Note: the PDK is modified. The flow below ran on ASAP7 with modified .lib files, in which the cells' delays, pin capacitances and power were randomly rescaled. The results are therefore not those of the original ASAP7. The other PDK files (.lef, .gds, wire RC) are unchanged.

[src/rtl/rr_arbiter_4.sv]
// Four-way round-robin arbiter with a bounded grant hold time.
// A release always passes through one idle cycle before the next owner is picked.
module rr_arbiter_4 #(
  parameter int MAX_HOLD = 8
) (
  input  logic       clk,
  input  logic       rst_n,
  input  logic       en,
  input  logic [3:0] req,
  output logic [3:0] gnt,
  output logic [1:0] gnt_idx,
  output logic       gnt_valid
);

  // state    | meaning
  // ST_IDLE  | no grant; arbitrate among req when en=1
  // ST_GRANT | gnt_idx owns the grant; hold_q counts its cycles
  typedef enum logic {
    ST_IDLE  = 1'b0,
    ST_GRANT = 1'b1
  } state_t;

  localparam logic [7:0] HOLD_MAX = 8'(MAX_HOLD);

  state_t     state_q, state_d;
  logic [1:0] ptr_q, ptr_d;
  logic [7:0] hold_q, hold_d;
  logic [1:0] idx_q, idx_d;
  logic [3:0] gnt_q, gnt_d;

  logic       pick_found;
  logic [1:0] pick_idx;
  logic [1:0] cand;
  logic       release_c;

  // Walk the search order backwards so the lowest offset from ptr wins.
  always_comb begin
    pick_found = 1'b0;
    pick_idx   = ptr_q;
    cand       = ptr_q;
    for (int k = 3; k >= 0; k--) begin
      cand = ptr_q + 2'(k);
      if (req[cand]) begin
        pick_found = 1'b1;
        pick_idx   = cand;
      end
    end
  end

  assign release_c = !en || !req[idx_q] || (hold_q == HOLD_MAX);

  always_ff @(posedge clk) begin
    if (!rst_n) begin
      state_q <= ST_IDLE;
      ptr_q   <= 2'd0;
      hold_q  <= 8'd0;
      idx_q   <= 2'd0;
      gnt_q   <= 4'b0000;
    end else begin
      state_q <= state_d;
      ptr_q   <= ptr_d;
      hold_q  <= hold_d;
      idx_q   <= idx_d;
      gnt_q   <= gnt_d;
    end
  end

  always_comb begin
    state_d = state_q;
    case (state_q)
      ST_IDLE:  if (en && pick_found) state_d = ST_GRANT;
      ST_GRANT: if (release_c)        state_d = ST_IDLE;
      default:                        state_d = ST_IDLE;
    endcase
  end

  always_comb begin
    ptr_d  = ptr_q;
    hold_d = hold_q;
    idx_d  = idx_q;
    gnt_d  = gnt_q;
    case (state_q)
      ST_IDLE: begin
        if (en && pick_found) begin
          idx_d  = pick_idx;
          hold_d = 8'd1;
          gnt_d  = 4'b0001 << pick_idx;
        end else begin
          hold_d = 8'd0;
          gnt_d  = 4'b0000;
        end
      end
      ST_GRANT: begin
        if (release_c) begin
          ptr_d  = idx_q + 2'd1;
          hold_d = 8'd0;
          gnt_d  = 4'b0000;
        end else begin
          hold_d = hold_q + 8'd1;
        end
      end
      default: begin
        hold_d = 8'd0;
        gnt_d  = 4'b0000;
      end
    endcase
  end

  assign gnt       = gnt_q;
  assign gnt_idx   = idx_q;
  assign gnt_valid = (state_q == ST_GRANT);

endmodule

[config.mk]
export PLATFORM = asap7
export DESIGN_NAME = rr_arbiter_4
export DESIGN_NICKNAME = d
export VERILOG_FILES = /design/src/rtl/rr_arbiter_4.sv
export SDC_FILE = /design/constraint.sdc
export NUM_CORES = 1
export LEC_CHECK = 0
export BUFFER_PORTS_ARGS = -buffer_cell BUFx4_ASAP7_75t_R
export CAP_MARGIN = 10
export CORE_MARGIN = 0.5
export CORE_UTILIZATION = 50
export CORNER = WC
export CTS_CLUSTER_SIZE = 24
export DETAILED_ROUTE_END_ITERATION = 6
export HOLD_SLACK_MARGIN = 6.0
export PLACE_DENSITY = 0.68
export SYNTH_ARGS = -nofsm -noshare
export SYNTH_HDL_FRONTEND = slang
export SYNTH_SLANG_ARGS = --single-unit
export WC_NLDM_LIB_FILES = /design/modified/asap7sc7p5t_AO_RVT_SS_nldm_211120.lib /design/modified/asap7sc7p5t_INVBUF_RVT_SS_nldm_220122.lib /design/modified/asap7sc7p5t_OA_RVT_SS_nldm_211120.lib /design/modified/asap7sc7p5t_SIMPLE_RVT_SS_nldm_211120.lib /design/modified/asap7sc7p5t_SEQ_RVT_SS_nldm_220123.lib
[constraint.sdc]
# times in ps, capacitances in fF
create_clock -name clk -period 688 [get_ports clk]
set_input_delay 34.4 -clock clk [delete_from_list [all_inputs] [get_ports clk]]
set_output_delay 34.4 -clock clk [all_outputs]
set_load 0.5 [all_outputs]
[asap7_excerpts/config.mk]
# Some lines of asap7/config.mk
# A value set with ?= is a default, which the design's own settings replace.
export DONT_USE_CELLS          = *x1p*_ASAP7* *xp*_ASAP7*
export DONT_USE_CELLS          += SDF* ICG*
export PLACE_DENSITY ?= 0.60
export MIN_ROUTING_LAYER       ?= M2
export MIN_CLK_ROUTING_LAYER   ?= M4
export MAX_ROUTING_LAYER       ?= M7
[asap7_excerpts/tech.lef]
# Some lines of asap7/lef/asap7_tech_1x_201209.lef
LAYER M2
  TYPE ROUTING ;
  DIRECTION HORIZONTAL ;
  WIDTH 0.018 ;
  PITCH 0.045 0.036 ;
END M2
LAYER M3
  TYPE ROUTING ;
  DIRECTION VERTICAL ;
  PITCH 0.036 ;
  WIDTH 0.018 ;
END M3
LAYER M4
  TYPE ROUTING ;
  DIRECTION HORIZONTAL ;
  PITCH 0.048 ;
  WIDTH 0.024 ;
END M4
LAYER M5
  TYPE ROUTING ;
  DIRECTION VERTICAL ;
  PITCH 0.048 ;
  WIDTH 0.024 ;
END M5
LAYER M6
  TYPE ROUTING ;
  DIRECTION HORIZONTAL ;
  PITCH 0.064 ;
  WIDTH 0.032 ;
END M6
LAYER M7
  TYPE ROUTING ;
  DIRECTION VERTICAL ;
  PITCH 0.064 ;
  WIDTH 0.032 ;
  TYPE ROUTING ;
  DIRECTION VERTICAL ;
END M7
# Some lines of asap7/lef/asap7sc7p5t_28_R_1x_220121a.lef
SITE asap7sc7p5t
  CLASS CORE ;
  SIZE 0.054 BY 0.270 ;
END asap7sc7p5t
[asap7_excerpts/setRC.tcl]
# Some lines of asap7/setRC.tcl
# kohm/um and fF/um, for estimates until the routed wires are extracted.
set_layer_rc -layer M2 -resistance 4.62311E-02 -capacitance 1.84542E-01
set_layer_rc -layer M3 -resistance 3.63251E-02 -capacitance 1.53955E-01
set_layer_rc -layer M4 -resistance 2.03083E-02 -capacitance 1.89434E-01
set_layer_rc -layer M5 -resistance 1.93005E-02 -capacitance 1.71593E-01
set_layer_rc -layer M6 -resistance 1.18619E-02 -capacitance 1.76146E-01
set_layer_rc -layer M7 -resistance 1.25311E-02 -capacitance 1.47030E-01
set_wire_rc -signal -resistance 3.23151E-02 -capacitance 1.73323E-01
set_wire_rc -clock -resistance 5.13971E-02 -capacitance 1.44549E-01
[asap7_excerpts/modified/cells.lib]
/* Modified .lib (not the original ASAP7 values) */
/* Excerpt of the modified library that the flow read. It holds, for a selection of cell families,
   the type with the most instances after synthesis. It also covers part of the worst setup path
   after layout. Some of that path's arcs have their delay table, with only the index points near
   the path's slews and loads. Where several tables fit an arc's edges, the slowest sets its delay;
   tables that set no delay on this path are left out. Further tables are examples, with their first
   few index points only. Units and nominal conditions, the same in each file, are given once. Other
   cells, attributes and tables are omitted. */
/* /design/modified/asap7sc7p5t_AO_RVT_SS_nldm_211120.lib (modified) */
library (asap7sc7p5t_AO_RVT_SS_nldm_211120) {
  delay_model : table_lookup;
  capacitive_load_unit (1,ff);
  leakage_power_unit : "1pW";
  time_unit : "1ps";
  voltage_unit : "1V";
  nom_voltage : 0.63;
  lu_table_template (delay_template_7x7_x1) {
    variable_1 : input_net_transition;
    variable_2 : total_output_net_capacitance;
  }
  cell (AO32x1_ASAP7_75t_R) {
    area : 0.11664;
    pin (Y) {
      direction : output;
      function : "(A1 * A2 * A3) + (B1 * B2)";
      max_capacitance : 46.08;
      timing () {
        related_pin : "B1";
        timing_sense : positive_unate;
        timing_type : combinational;
        when : "(A1 * A2 * !A3 * B2)";
        cell_rise (delay_template_7x7_x1) {
          index_1 ("80, 160");
          index_2 ("0.72, 1.44, 2.88");
          values ( \
            "85.621, 95.6014, 112.38", \
            "108.416, 118.965, 136.251" \
          );
        }
      }
    }
    pin (A1) {
      direction : input;
      capacitance : 0.490327;
    }
    pin (A2) {
      direction : input;
      capacitance : 0.401997;
    }
    pin (A3) {
      direction : input;
      capacitance : 0.452712;
    }
    pin (B1) {
      direction : input;
      capacitance : 0.436162;
    }
    pin (B2) {
      direction : input;
      capacitance : 0.391749;
    }
  }
  cell (AOI21x1_ASAP7_75t_R) {
    area : 0.11664;
    leakage_power () {
      value : 2116.26;
    }
    pin (Y) {
      direction : output;
      function : "(!A1 * !B) + (!A2 * !B)";
      max_capacitance : 23.04;
    }
    pin (A1) {
      direction : input;
      capacitance : 1.08092;
    }
    pin (A2) {
      direction : input;
      capacitance : 0.92962;
    }
    pin (B) {
      direction : input;
      capacitance : 1.11967;
    }
  }
}
/* /design/modified/asap7sc7p5t_INVBUF_RVT_SS_nldm_220122.lib (modified) */
library (asap7sc7p5t_INVBUF_RVT_SS_nldm_211120) {
  lu_table_template (delay_template_7x7_x1) {
    variable_1 : input_net_transition;
    variable_2 : total_output_net_capacitance;
  }
  cell (BUFx2_ASAP7_75t_R) {
    area : 0.0729;
    leakage_power () {
      value : 2036.77;
    }
    pin (Y) {
      direction : output;
      function : "A";
      max_capacitance : 92.16;
      timing () {
        related_pin : "A";
        timing_sense : positive_unate;
        timing_type : combinational;
        cell_rise (delay_template_7x7_x1) {
          index_1 ("5, 10, 20");
          index_2 ("1.44, 2.88, 5.76");
          values ( \
            "30.997, 37.7251, 49.9941", \
            "33.4063, 40.1645, 52.3072", \
            "37.9692, 44.6664, 56.9467" \
          );
        }
      }
    }
    pin (A) {
      direction : input;
      capacitance : 0.622995;
    }
  }
  cell (INVx1_ASAP7_75t_R) {
    area : 0.04374;
    leakage_power () {
      value : 813.232;
    }
    pin (Y) {
      direction : output;
      function : "!A";
      max_capacitance : 46.08;
      timing () {
        related_pin : "A";
        timing_sense : negative_unate;
        timing_type : combinational;
        cell_rise (delay_template_7x7_x1) {
          index_1 ("5, 10, 20");
          index_2 ("0.72, 1.44, 2.88");
          values ( \
            "15.1028, 22.2274, 36.2956", \
            "17.7924, 24.9662, 39.0505", \
            "23.1192, 30.4438, 44.5597" \
          );
        }
      }
    }
    pin (A) {
      direction : input;
      capacitance : 0.654006;
    }
  }
}
/* /design/modified/asap7sc7p5t_OA_RVT_SS_nldm_211120.lib (modified) */
library (asap7sc7p5t_OA_RVT_SS_nldm_211120) {
  lu_table_template (delay_template_7x7_x1) {
    variable_1 : input_net_transition;
    variable_2 : total_output_net_capacitance;
  }
  cell (OA211x2_ASAP7_75t_R) {
    area : 0.11664;
    pin (Y) {
      direction : output;
      function : "(A1 * B * C) + (A2 * B * C)";
      max_capacitance : 92.16;
      timing () {
        related_pin : "B";
        timing_sense : positive_unate;
        timing_type : combinational;
        when : "(A1 * A2 * C)";
        cell_fall (delay_template_7x7_x1) {
          index_1 ("10, 20, 40, 80");
          index_2 ("1.44, 2.88, 5.76");
          values ( \
            "57.631, 64.2299, 74.599", \
            "61.0258, 67.6219, 77.9749", \
            "68.4717, 75.0633, 85.4663", \
            "84.585, 91.0025, 101.351" \
          );
        }
      }
    }
    pin (A1) {
      direction : input;
      capacitance : 0.447993;
    }
    pin (A2) {
      direction : input;
      capacitance : 0.476589;
    }
    pin (B) {
      direction : input;
      capacitance : 0.361293;
    }
    pin (C) {
      direction : input;
      capacitance : 0.371404;
    }
  }
  cell (OA21x2_ASAP7_75t_R) {
    area : 0.10206;
    leakage_power () {
      value : 2470.72;
    }
    pin (Y) {
      direction : output;
      function : "(A1 * B) + (A2 * B)";
      max_capacitance : 92.16;
    }
    pin (A1) {
      direction : input;
      capacitance : 0.507875;
    }
    pin (A2) {
      direction : input;
      capacitance : 0.537495;
    }
    pin (B) {
      direction : input;
      capacitance : 0.526292;
    }
  }
}
/* /design/modified/asap7sc7p5t_SIMPLE_RVT_SS_nldm_211120.lib (modified) */
library (asap7sc7p5t_SIMPLE_RVT_SS_nldm_211120) {
  lu_table_template (delay_template_7x7_x1) {
    variable_1 : input_net_transition;
    variable_2 : total_output_net_capacitance;
  }
  power_lut_template (power_template_7x7_x1) {
    variable_1 : input_transition_time;
    variable_2 : total_output_net_capacitance;
  }
  cell (AND3x1_ASAP7_75t_R) {
    area : 0.08748;
    leakage_power () {
      value : 1311.79;
    }
    pin (Y) {
      direction : output;
      function : "(A * B * C)";
      max_capacitance : 46.08;
      timing () {
        related_pin : "A";
        timing_sense : positive_unate;
        timing_type : combinational;
        cell_rise (delay_template_7x7_x1) {
          index_1 ("5, 10");
          index_2 ("0.72, 1.44, 2.88");
          values ( \
            "35.9229, 42.4578, 53.7949", \
            "37.2789, 43.7753, 55.1448" \
          );
        }
      }
      internal_power () {
        related_pin : "C";
        rise_power (power_template_7x7_x1) {
          index_1 ("5, 10, 20");
          index_2 ("0.72, 1.44");
          values ( \
            "0.106618, 0.11058", \
            "0.104073, 0.107947", \
            "0.100529, 0.104158" \
          );
        }
      }
    }
    pin (A) {
      direction : input;
      capacitance : 0.460881;
    }
    pin (B) {
      direction : input;
      capacitance : 0.429352;
    }
    pin (C) {
      direction : input;
      capacitance : 0.428688;
    }
  }
  cell (NAND2x1_ASAP7_75t_R) {
    area : 0.08748;
    leakage_power () {
      value : 948.507;
    }
    pin (Y) {
      direction : output;
      function : "(!A) + (!B)";
      max_capacitance : 46.08;
      timing () {
        related_pin : "A";
        timing_sense : negative_unate;
        timing_type : combinational;
        cell_fall (delay_template_7x7_x1) {
          index_1 ("40, 80, 160");
          index_2 ("0.72, 1.44");
          values ( \
            "18.3263, 22.4295", \
            "23.3257, 28.7459", \
            "28.8695, 36.6375" \
          );
        }
      }
      internal_power () {
        related_pin : "B";
        rise_power (power_template_7x7_x1) {
          index_1 ("5, 10");
          index_2 ("0.72, 1.44");
          values ( \
            "0.184252, 0.190016", \
            "0.176685, 0.183901" \
          );
        }
      }
    }
    pin (A) {
      direction : input;
      capacitance : 1.09138;
    }
    pin (B) {
      direction : input;
      capacitance : 1.09084;
    }
  }
  cell (NOR3x2_ASAP7_75t_R) {
    area : 0.2916;
    leakage_power () {
      value : 3352.41;
    }
    pin (Y) {
      direction : output;
      function : "(!A * !B * !C)";
      max_capacitance : 92.16;
      timing () {
        related_pin : "C";
        timing_sense : negative_unate;
        timing_type : combinational;
        cell_rise (delay_template_7x7_x1) {
          index_1 ("20, 40, 80");
          index_2 ("5.76, 11.52");
          values ( \
            "61.5232, 93.0787", \
            "68.7636, 100.339", \
            "79.3259, 112.968" \
          );
        }
      }
    }
    pin (A) {
      direction : input;
      capacitance : 2.52847;
    }
    pin (B) {
      direction : input;
      capacitance : 2.46116;
    }
    pin (C) {
      direction : input;
      capacitance : 2.26261;
    }
  }
  cell (OR3x1_ASAP7_75t_R) {
    area : 0.08748;
    leakage_power () {
      value : 1706.47;
    }
    pin (Y) {
      direction : output;
      function : "(A) + (B) + (C)";
      max_capacitance : 46.08;
    }
    pin (A) {
      direction : input;
      capacitance : 0.620572;
    }
    pin (B) {
      direction : input;
      capacitance : 0.57732;
    }
    pin (C) {
      direction : input;
      capacitance : 0.577909;
    }
  }
  cell (OR4x2_ASAP7_75t_R) {
    area : 0.11664;
    pin (Y) {
      direction : output;
      function : "(A) + (B) + (C) + (D)";
      max_capacitance : 92.16;
      timing () {
        related_pin : "D";
        timing_sense : positive_unate;
        timing_type : combinational;
        cell_fall (delay_template_7x7_x1) {
          index_1 ("10, 20, 40");
          index_2 ("5.76, 11.52");
          values ( \
            "111.164, 133.695", \
            "113.454, 135.97", \
            "117.299, 139.771" \
          );
        }
      }
    }
    pin (A) {
      direction : input;
      capacitance : 0.624218;
    }
    pin (B) {
      direction : input;
      capacitance : 0.573778;
    }
    pin (C) {
      direction : input;
      capacitance : 0.571097;
    }
    pin (D) {
      direction : input;
      capacitance : 0.591312;
    }
  }
  cell (XOR2x2_ASAP7_75t_R) {
    area : 0.16038;
    leakage_power () {
      value : 5068.96;
    }
    pin (Y) {
      direction : output;
      function : "(A * !B) + (!A * B)";
      max_capacitance : 92.16;
      timing () {
        related_pin : "A";
        timing_sense : positive_unate;
        timing_type : combinational;
        when : "!B";
        cell_rise (delay_template_7x7_x1) {
          index_1 ("5, 10");
          index_2 ("1.44, 2.88, 5.76");
          values ( \
            "43.7354, 51.8192, 65.7476", \
            "45.6639, 53.7304, 67.6489" \
          );
        }
      }
    }
    pin (A) {
      direction : input;
      capacitance : 1.04212;
    }
    pin (B) {
      direction : input;
      capacitance : 1.10842;
    }
  }
}
/* /design/modified/asap7sc7p5t_SEQ_RVT_SS_nldm_220123.lib (modified) */
library (asap7sc7p5t_SEQ_RVT_SS_nldm_220123) {
  lu_table_template (delay_template_7x7) {
    variable_1 : input_net_transition;
    variable_2 : total_output_net_capacitance;
  }
  power_lut_template (passive_power_template_7x1) {
    variable_1 : input_transition_time;
  }
  cell (DFFHQNx1_ASAP7_75t_R) {
    area : 0.2916;
    leakage_power () {
      value : 2833.42;
    }
    pin (QN) {
      direction : output;
      function : "IQN";
      max_capacitance : 46.08;
      timing () {
        related_pin : "CLK";
        timing_sense : non_unate;
        timing_type : rising_edge;
        cell_rise (delay_template_7x7) {
          index_1 ("40, 80, 160");
          index_2 ("2.88, 5.76");
          values ( \
            "158.064, 190.999", \
            "174.23, 207.168", \
            "197.167, 230.116" \
          );
        }
      }
    }
    pin (CLK) {
      direction : input;
      capacitance : 0.562764;
      internal_power () {
        when : "(!D * !QN)";
        fall_power (passive_power_template_7x1) {
          index_1 ("5, 10");
          values ( \
            "0.658901, 0.655831" \
          );
        }
      }
    }
    pin (D) {
      direction : input;
      capacitance : 0.661155;
    }
    ff (IQN,IQNN) {
      clocked_on : "CLK";
      next_state : "!D";
    }
  }
}
Results with the modified .lib:
== Word level (Yosys, flattened, before mapping) ==
Index checks and enable logic that the tools add are counted.

* Add/subtract/negate cells: 5
* $lt $le $gt $ge: 5
* Equality and inequality tests: 2
* Shifts and indexed selects: 1
* Mux-type cells: 27
* Bitwise gates (word level): 1
* Reduce and logical (&&, ||, !) cells: 7

{| class="wikitable"
|+ Operators with widths
! operator !! count
|-
| case mux 8 bit (2 select lines) || 1
|-
| < comparator 2 x 3 -> 1 bit (second input constant) || 5
|-
| 2-to-1 mux 1 bit || 12
|-
| binary-select mux 1 bit (select 2 bit) || 5
|-
| adder 8 x 1 -> 8 bit (second input constant) || 1
|-
| equality test 8 x 4 -> 1 bit (second input constant) || 1
|-
| 2-to-1 mux 2 bit || 4
|-
| 2-to-1 mux 4 bit || 2
|-
| 2-to-1 mux 8 bit || 1
|-
| case mux 4 bit (2 select lines) || 1
|-
| adder 2 x 1 -> 2 bit (second input constant) || 2
|-
| adder 2 bit (second input constant) || 2
|-
| AND reduction 2 bit || 2
|-
| << shifter 1 x 2 -> 4 bit (first input constant) || 1
|-
| zero test 1 bit || 2
|-
| logical OR 1 bit || 2
|-
| inequality test 2 x 1 -> 1 bit (second input constant) || 1
|-
| case mux 1 bit (2 select lines) || 1
|-
| logical AND 1 bit || 1
|-
| inverter 1 bit || 1
|}

* Register bits after elaboration: 17
* Input port bits: 7
* Logic and storage cells: 53

== Logic depth before layout (Yosys ltp) ==
* Word-level depth: 10
* Mapped depth: 6

== Worst setup path before layout ==
Ideal clock, no wire load.

* Kind: register to register
* Start: register idx_q[0], in the netlist gnt_idx[0]
* End: register gnt_q[3], in the netlist gnt[3]
* Arrival: 531.4 ps
* Setup slack: 109.8 ps
* Stages on the path, launching flop included: 7
* Buffers on the path: 1
* Period minus slack after synthesis: 578.2 ps
* Cell sequence: DFFHQNx1 > NAND2x1 > OA211x2 > OR4x2 > NOR3x2 > BUFx6f > AO22x2

* Cells in the longest elaborated chain, start to end: 6

{| class="wikitable"
|+ Ends and longest elaborated chain
! what !! RTL line !! text
|-
| start, declared || 28 || <nowiki>logic [1:0] idx_q, idx_d;</nowiki>
|-
| start signal, assigned || 63 || <nowiki>idx_q <= idx_d;</nowiki>
|-
| binary-select mux 1 bit (select 2 bit) || 50 || <nowiki>assign release_c = !en || !req[idx_q] || (hold_q == HOLD_MAX);</nowiki>
|-
| 2-to-1 mux 1 bit (implied by the code) || 50 ||
|-
| zero test 1 bit || 50 ||
|-
| logical OR 1 bit (2 in series) || 50 ||
|-
| inequality test 2 x 1 -> 1 bit (no source line) || -- ||
|-
| end signal, assigned || 64 || <nowiki>gnt_q <= gnt_d;</nowiki>
|-
| end, declared || 29 || <nowiki>logic [3:0] gnt_q, gnt_d;</nowiki>
|}

Every way passes these cells. The select of a mux whose other input is x is not followed.
A chain may end at the register's enable or synchronous reset.

== Worst setup path after layout ==
* Start: register idx_q[0], in the netlist gnt_idx[0]
* End: register gnt_q[0], in the netlist gnt[0]

Same word-level chain as after synthesis.

== The excerpt's cells in the synthesized netlist ==
{| class="wikitable"
|+ Cells by type
! cell !! count !! area of all instances (µm²)
|-
| DFFHQNx1 || 17 || 4.957
|-
| INVx1 || 13 || 0.569
|-
| AND3x1 || 10 || 0.875
|-
| NAND2x1 || 9 || 0.787
|-
| AOI21x1 || 5 || 0.583
|-
| OA21x2 || 4 || 0.408
|-
| OR3x1 || 4 || 0.350
|-
| XOR2x2 || 3 || 0.481
|-
| AO32x1 || 3 || 0.350
|-
| OA211x2 || 3 || 0.350
|-
| BUFx2 || 2 || 0.146
|-
| NOR3x2 || 1 || 0.292
|-
| OR4x2 || 1 || 0.117
|-
| other types (14) || 23 || 2.566
|-
| all cells || 98 || 12.830
|}

== Cell delays on the worst setup path of the routed design ==
Loads are pin plus wire capacitance. Wire resistance can move a delay away from a plain table lookup.

* Kind: register to register
* Launch clock arrival: 93.1 ps

{| class="wikitable"
|+ Arc by arc
! cell !! pins !! edges !! input wire delay (ps) !! input transition (ps) !! fanout !! load (fF) !! arc delay (ps) !! arrival at the output (ps)
|-
| DFFHQNx1 || CLK->QN || rise->rise || 0.0 || 72.0 || 7 || 5.75 || 203.6 || 296.7
|-
| NAND2x1 || A->Y || rise->fall || 0.5 || 154.7 || 1 || 0.45 || 25.7 || 322.8
|-
| OA211x2 || B->Y || fall->fall || 0.0 || 26.7 || 1 || 0.66 || 59.9 || 382.8
|-
| OR4x2 || D->Y || fall->fall || 0.0 || 22.4 || 7 || 6.86 || 117.9 || 500.8
|-
| NOR3x2 || C->Y || fall->rise || 0.7 || 70.9 || 13 || 7.38 || 86.0 || 587.5
|-
| AO32x1 || B1->Y || rise->rise || 0.4 || 149.2 || 1 || 0.71 || 105.2 || 693.1
|}

* Arrival: 693.1 ps
* Required time: 748.6 ps
* Setup slack: 55.5 ps

Results with the modified .lib:
==> impl_metrics.ini <==
[run_status]
status = complete, no violations

[power]
leakagePower_nw = 194
power.density_nw_per_um2 = 3940
irDropWorstVdd_mv = 1.77

[sta]
worst_clock_skew_ps = 9.35
tns_ps = 0
relSlewSlack_pct = 51.7
fmax_mhz = 1580
setup-violations-final = 0
min_period_over_period_pct = 91.9
tightest_slew_ps = 155
timing_hold_violations_final = 0
maxSlewViolCount = 0
min_period_ps = 633
setup_ws_ps = 55.5
rsz0062_at_grt = false

[flow_run]
maxCapViolations = 0

[critical_path]
critPathMaxStageDelay_ps = 204
ff2ff_path_depth = 5
crit_arrival_ps = 693
reg2reg_slack_ps = 55
worstPathRequired_ps = 749
slowest_stage = DFFHQNx1
r2r_end = gnt[0]
cp-start-kind = register
path_class = reg2reg
path_buf_inv = 0
cpLargestDelayFamily = simple AND/OR/NAND/NOR gates
r2r-start = gnt_idx[0]
cp_cell_sequence = NAND2x1, OA211x2, OR4x2, NOR3x2, AO32x1
crit_fanout = 13
end_kind = register

[clocking]
clock_path_buffers = 2
cts_inserted_buffers = 3
clk_latency_ps = 93
cts_tree = done
cts.sinks = 17
htree_num_levels = 1
root_buffer = BUFx2
cts.clk_slew.worst_paths_ps = 72

[logic_synthesis]
async_flop_share_pct = 0
ys_warn_count = 1
yosysSeqAreaShare_pct = 38.6
yosysMostFrequentCell = DFFHQNx1
synth_nets = 105
netlist.area_leader.share_pct = 38.6
synthTopCellsByCount = DFFHQNx1 (17), INVx1 (13), AND3x1 (10)
synth_area_leader_cell = DFFHQNx1
synth_flop_cell = DFFHQNx1
ys_ff_latch = 17
synth_area_um2 = 12.8
syn_inst = 98
synth_cell_types = 27
synth_area_per_cell_um2 = 0.131
synthTopCellsByArea = DFFHQNx1 (39%), AND3x1 (6.8%), NAND2x1 (6.1%)

[route]
drt_iter0_drc = 37
wl_per_cell_um = 1.30
drc = 0
drt-pass1-iter-count = 2
ant_nets = 0
wl_um = 197
avgViaCountPerCell = 5.91
vias = 892

[placement]
post-place-ws_ps = 73.4
gp_congestion = 0.491
hpwl_um = 157
portBuffers = 13

[hold_path]
hold_end = gnt_idx[0]
worstHoldStart = rst_n
hold-path-cell-count = 4
min_path_type = in2reg

[floorplan]
std_cell_rows = 18
die_h_um = 6.07
start_util_pct = 52.6
die_w_um = 6.07
core_um2 = 24.4
num_io_pins = 14
dieArea_um2 = 36.8

[global_route]
grt_max_degree = 14
grt_pass1_vias = 825
grt.total_usage_pct = 7.50
grt-ovfl-total = 0
grt_pass1_wl_um = 336

[layout]
diodes = 0
nets = 123
register_area_um2 = 4.96
multi_input_area_um2 = 6.94
areaGrowthSynthToFinish_pct = 20.2
drive_above_1_share_pct = 37.4
n_fill_cell = 136
worst max path at each step:
| stage | slack, ps | startpoint | cells past startpoint | to |
|---|---|---|---|---|
| 3_5_place_dp | 73 | gnt_idx[0] | 5 | gnt[1] |
| 6_report | 55 | gnt_idx[0] | 5 | gnt[0] |
| 5_1_grt | 35 | gnt_idx[0] | 5 | gnt[0] |
| 2_1_floorplan | 110 | gnt_idx[0] | 6 | gnt[3] |
| 4_1_cts | 55 | gnt_idx[0] | 5 | gnt[0] |
| 3_3_place_gp | 82 | gnt_idx[0] | 5 | gnt[1] |
metrics by stage:
step | std cells | hold slack (ps) | util, % | power (mW) | instance area, um^2
floorplan | 98 | 33.2 | - | 0.0461 | 12.8
global placement | 145 | 96.5 | 61.4 | 0.0489 | 15.0
detailed placement | 145 | 97.2 | 61.4 | 0.0489 | 15.0
CTS | 151 | 11.3 | 63.2 | 0.0610 | 15.4
global route | 151 | 7.33 | 63.2 | 0.0624 | 15.4
finish | 151 | 10.5 | 63.2 | 0.0608 | 15.4
flip-flops by register name, summed over array words and instances (netlist names):
register / flops
gnt_idx: 2
gnt: 4
gnt_valid: 1
ptr_q: 2
hold_q: 8
worst register-to-register path, stage delays in order (launching register included):
cell and delay [ps]:
DFFHQNx1 204, NAND2x1 26, OA211x2 60, OR4x2 118
NOR3x2 87, AO32x1 106
routing by layer:
layer	routed length (um)	track usage, %	up-vias
M1	-	-	374
M2	91	18.6	470
M3	83	12.9	38
M4	14	2.51	10
M5	8	3.21	0
M6	0	0	0
M7	0	0	-
area by class of cell:
cell class                 count  area share, %
clock buffer                   3           1.42
clock inverter                 1          0.473
inverter                      14           4.16
multi-input combinational     64           45.0
sequential                    17           32.1
tap                           36           6.81
timing repair buffer          16           10.0
repair_timing:
action                    4_1_cts  5_1_grt
resized for setup               0        0
hold buffers                    2        0
hold endpoints to repair        5        0
setup buffers                   0        0
power breakdown:
group / internal (mW) / switching, mW / leakage [nW] / total, mW
combinational: 0.00655 / 0.00448 / 150 / 0.0112
sequential: 0.0353 / 0.00116 / 39.8 / 0.0365
clock: 0.00435 / 0.00879 / 4.28 / 0.0132
total: 0.0462 / 0.0144 / 194 / 0.0608
kinds of logic after synthesis:
| logic type | synth area share [%] |
|---|---|
| AOI/OAI and AO/OA | 23.4 |
| and+or+nand+nor | 26.9 |
| DFF | 38.6 |
| xor gates and xnor gates | 3.75 |
| buffers and inverters | 7.27 |
layout by cell type, fill, tap and decap left out, drive strengths merged, types with 3 or more instances in the layout:
master / instances
BUF: 19
DFFHQN: 17
INV: 15
AND3: 10
NAND2: 9
AOI21: 5
OR3: 4
AND2: 4
OA21: 4
OA211: 3
XOR2: 3
AO32: 3
OR2: 3
OR4: 3
AO22: 3
AO21: 3
(Power assumes the default switching activity.)
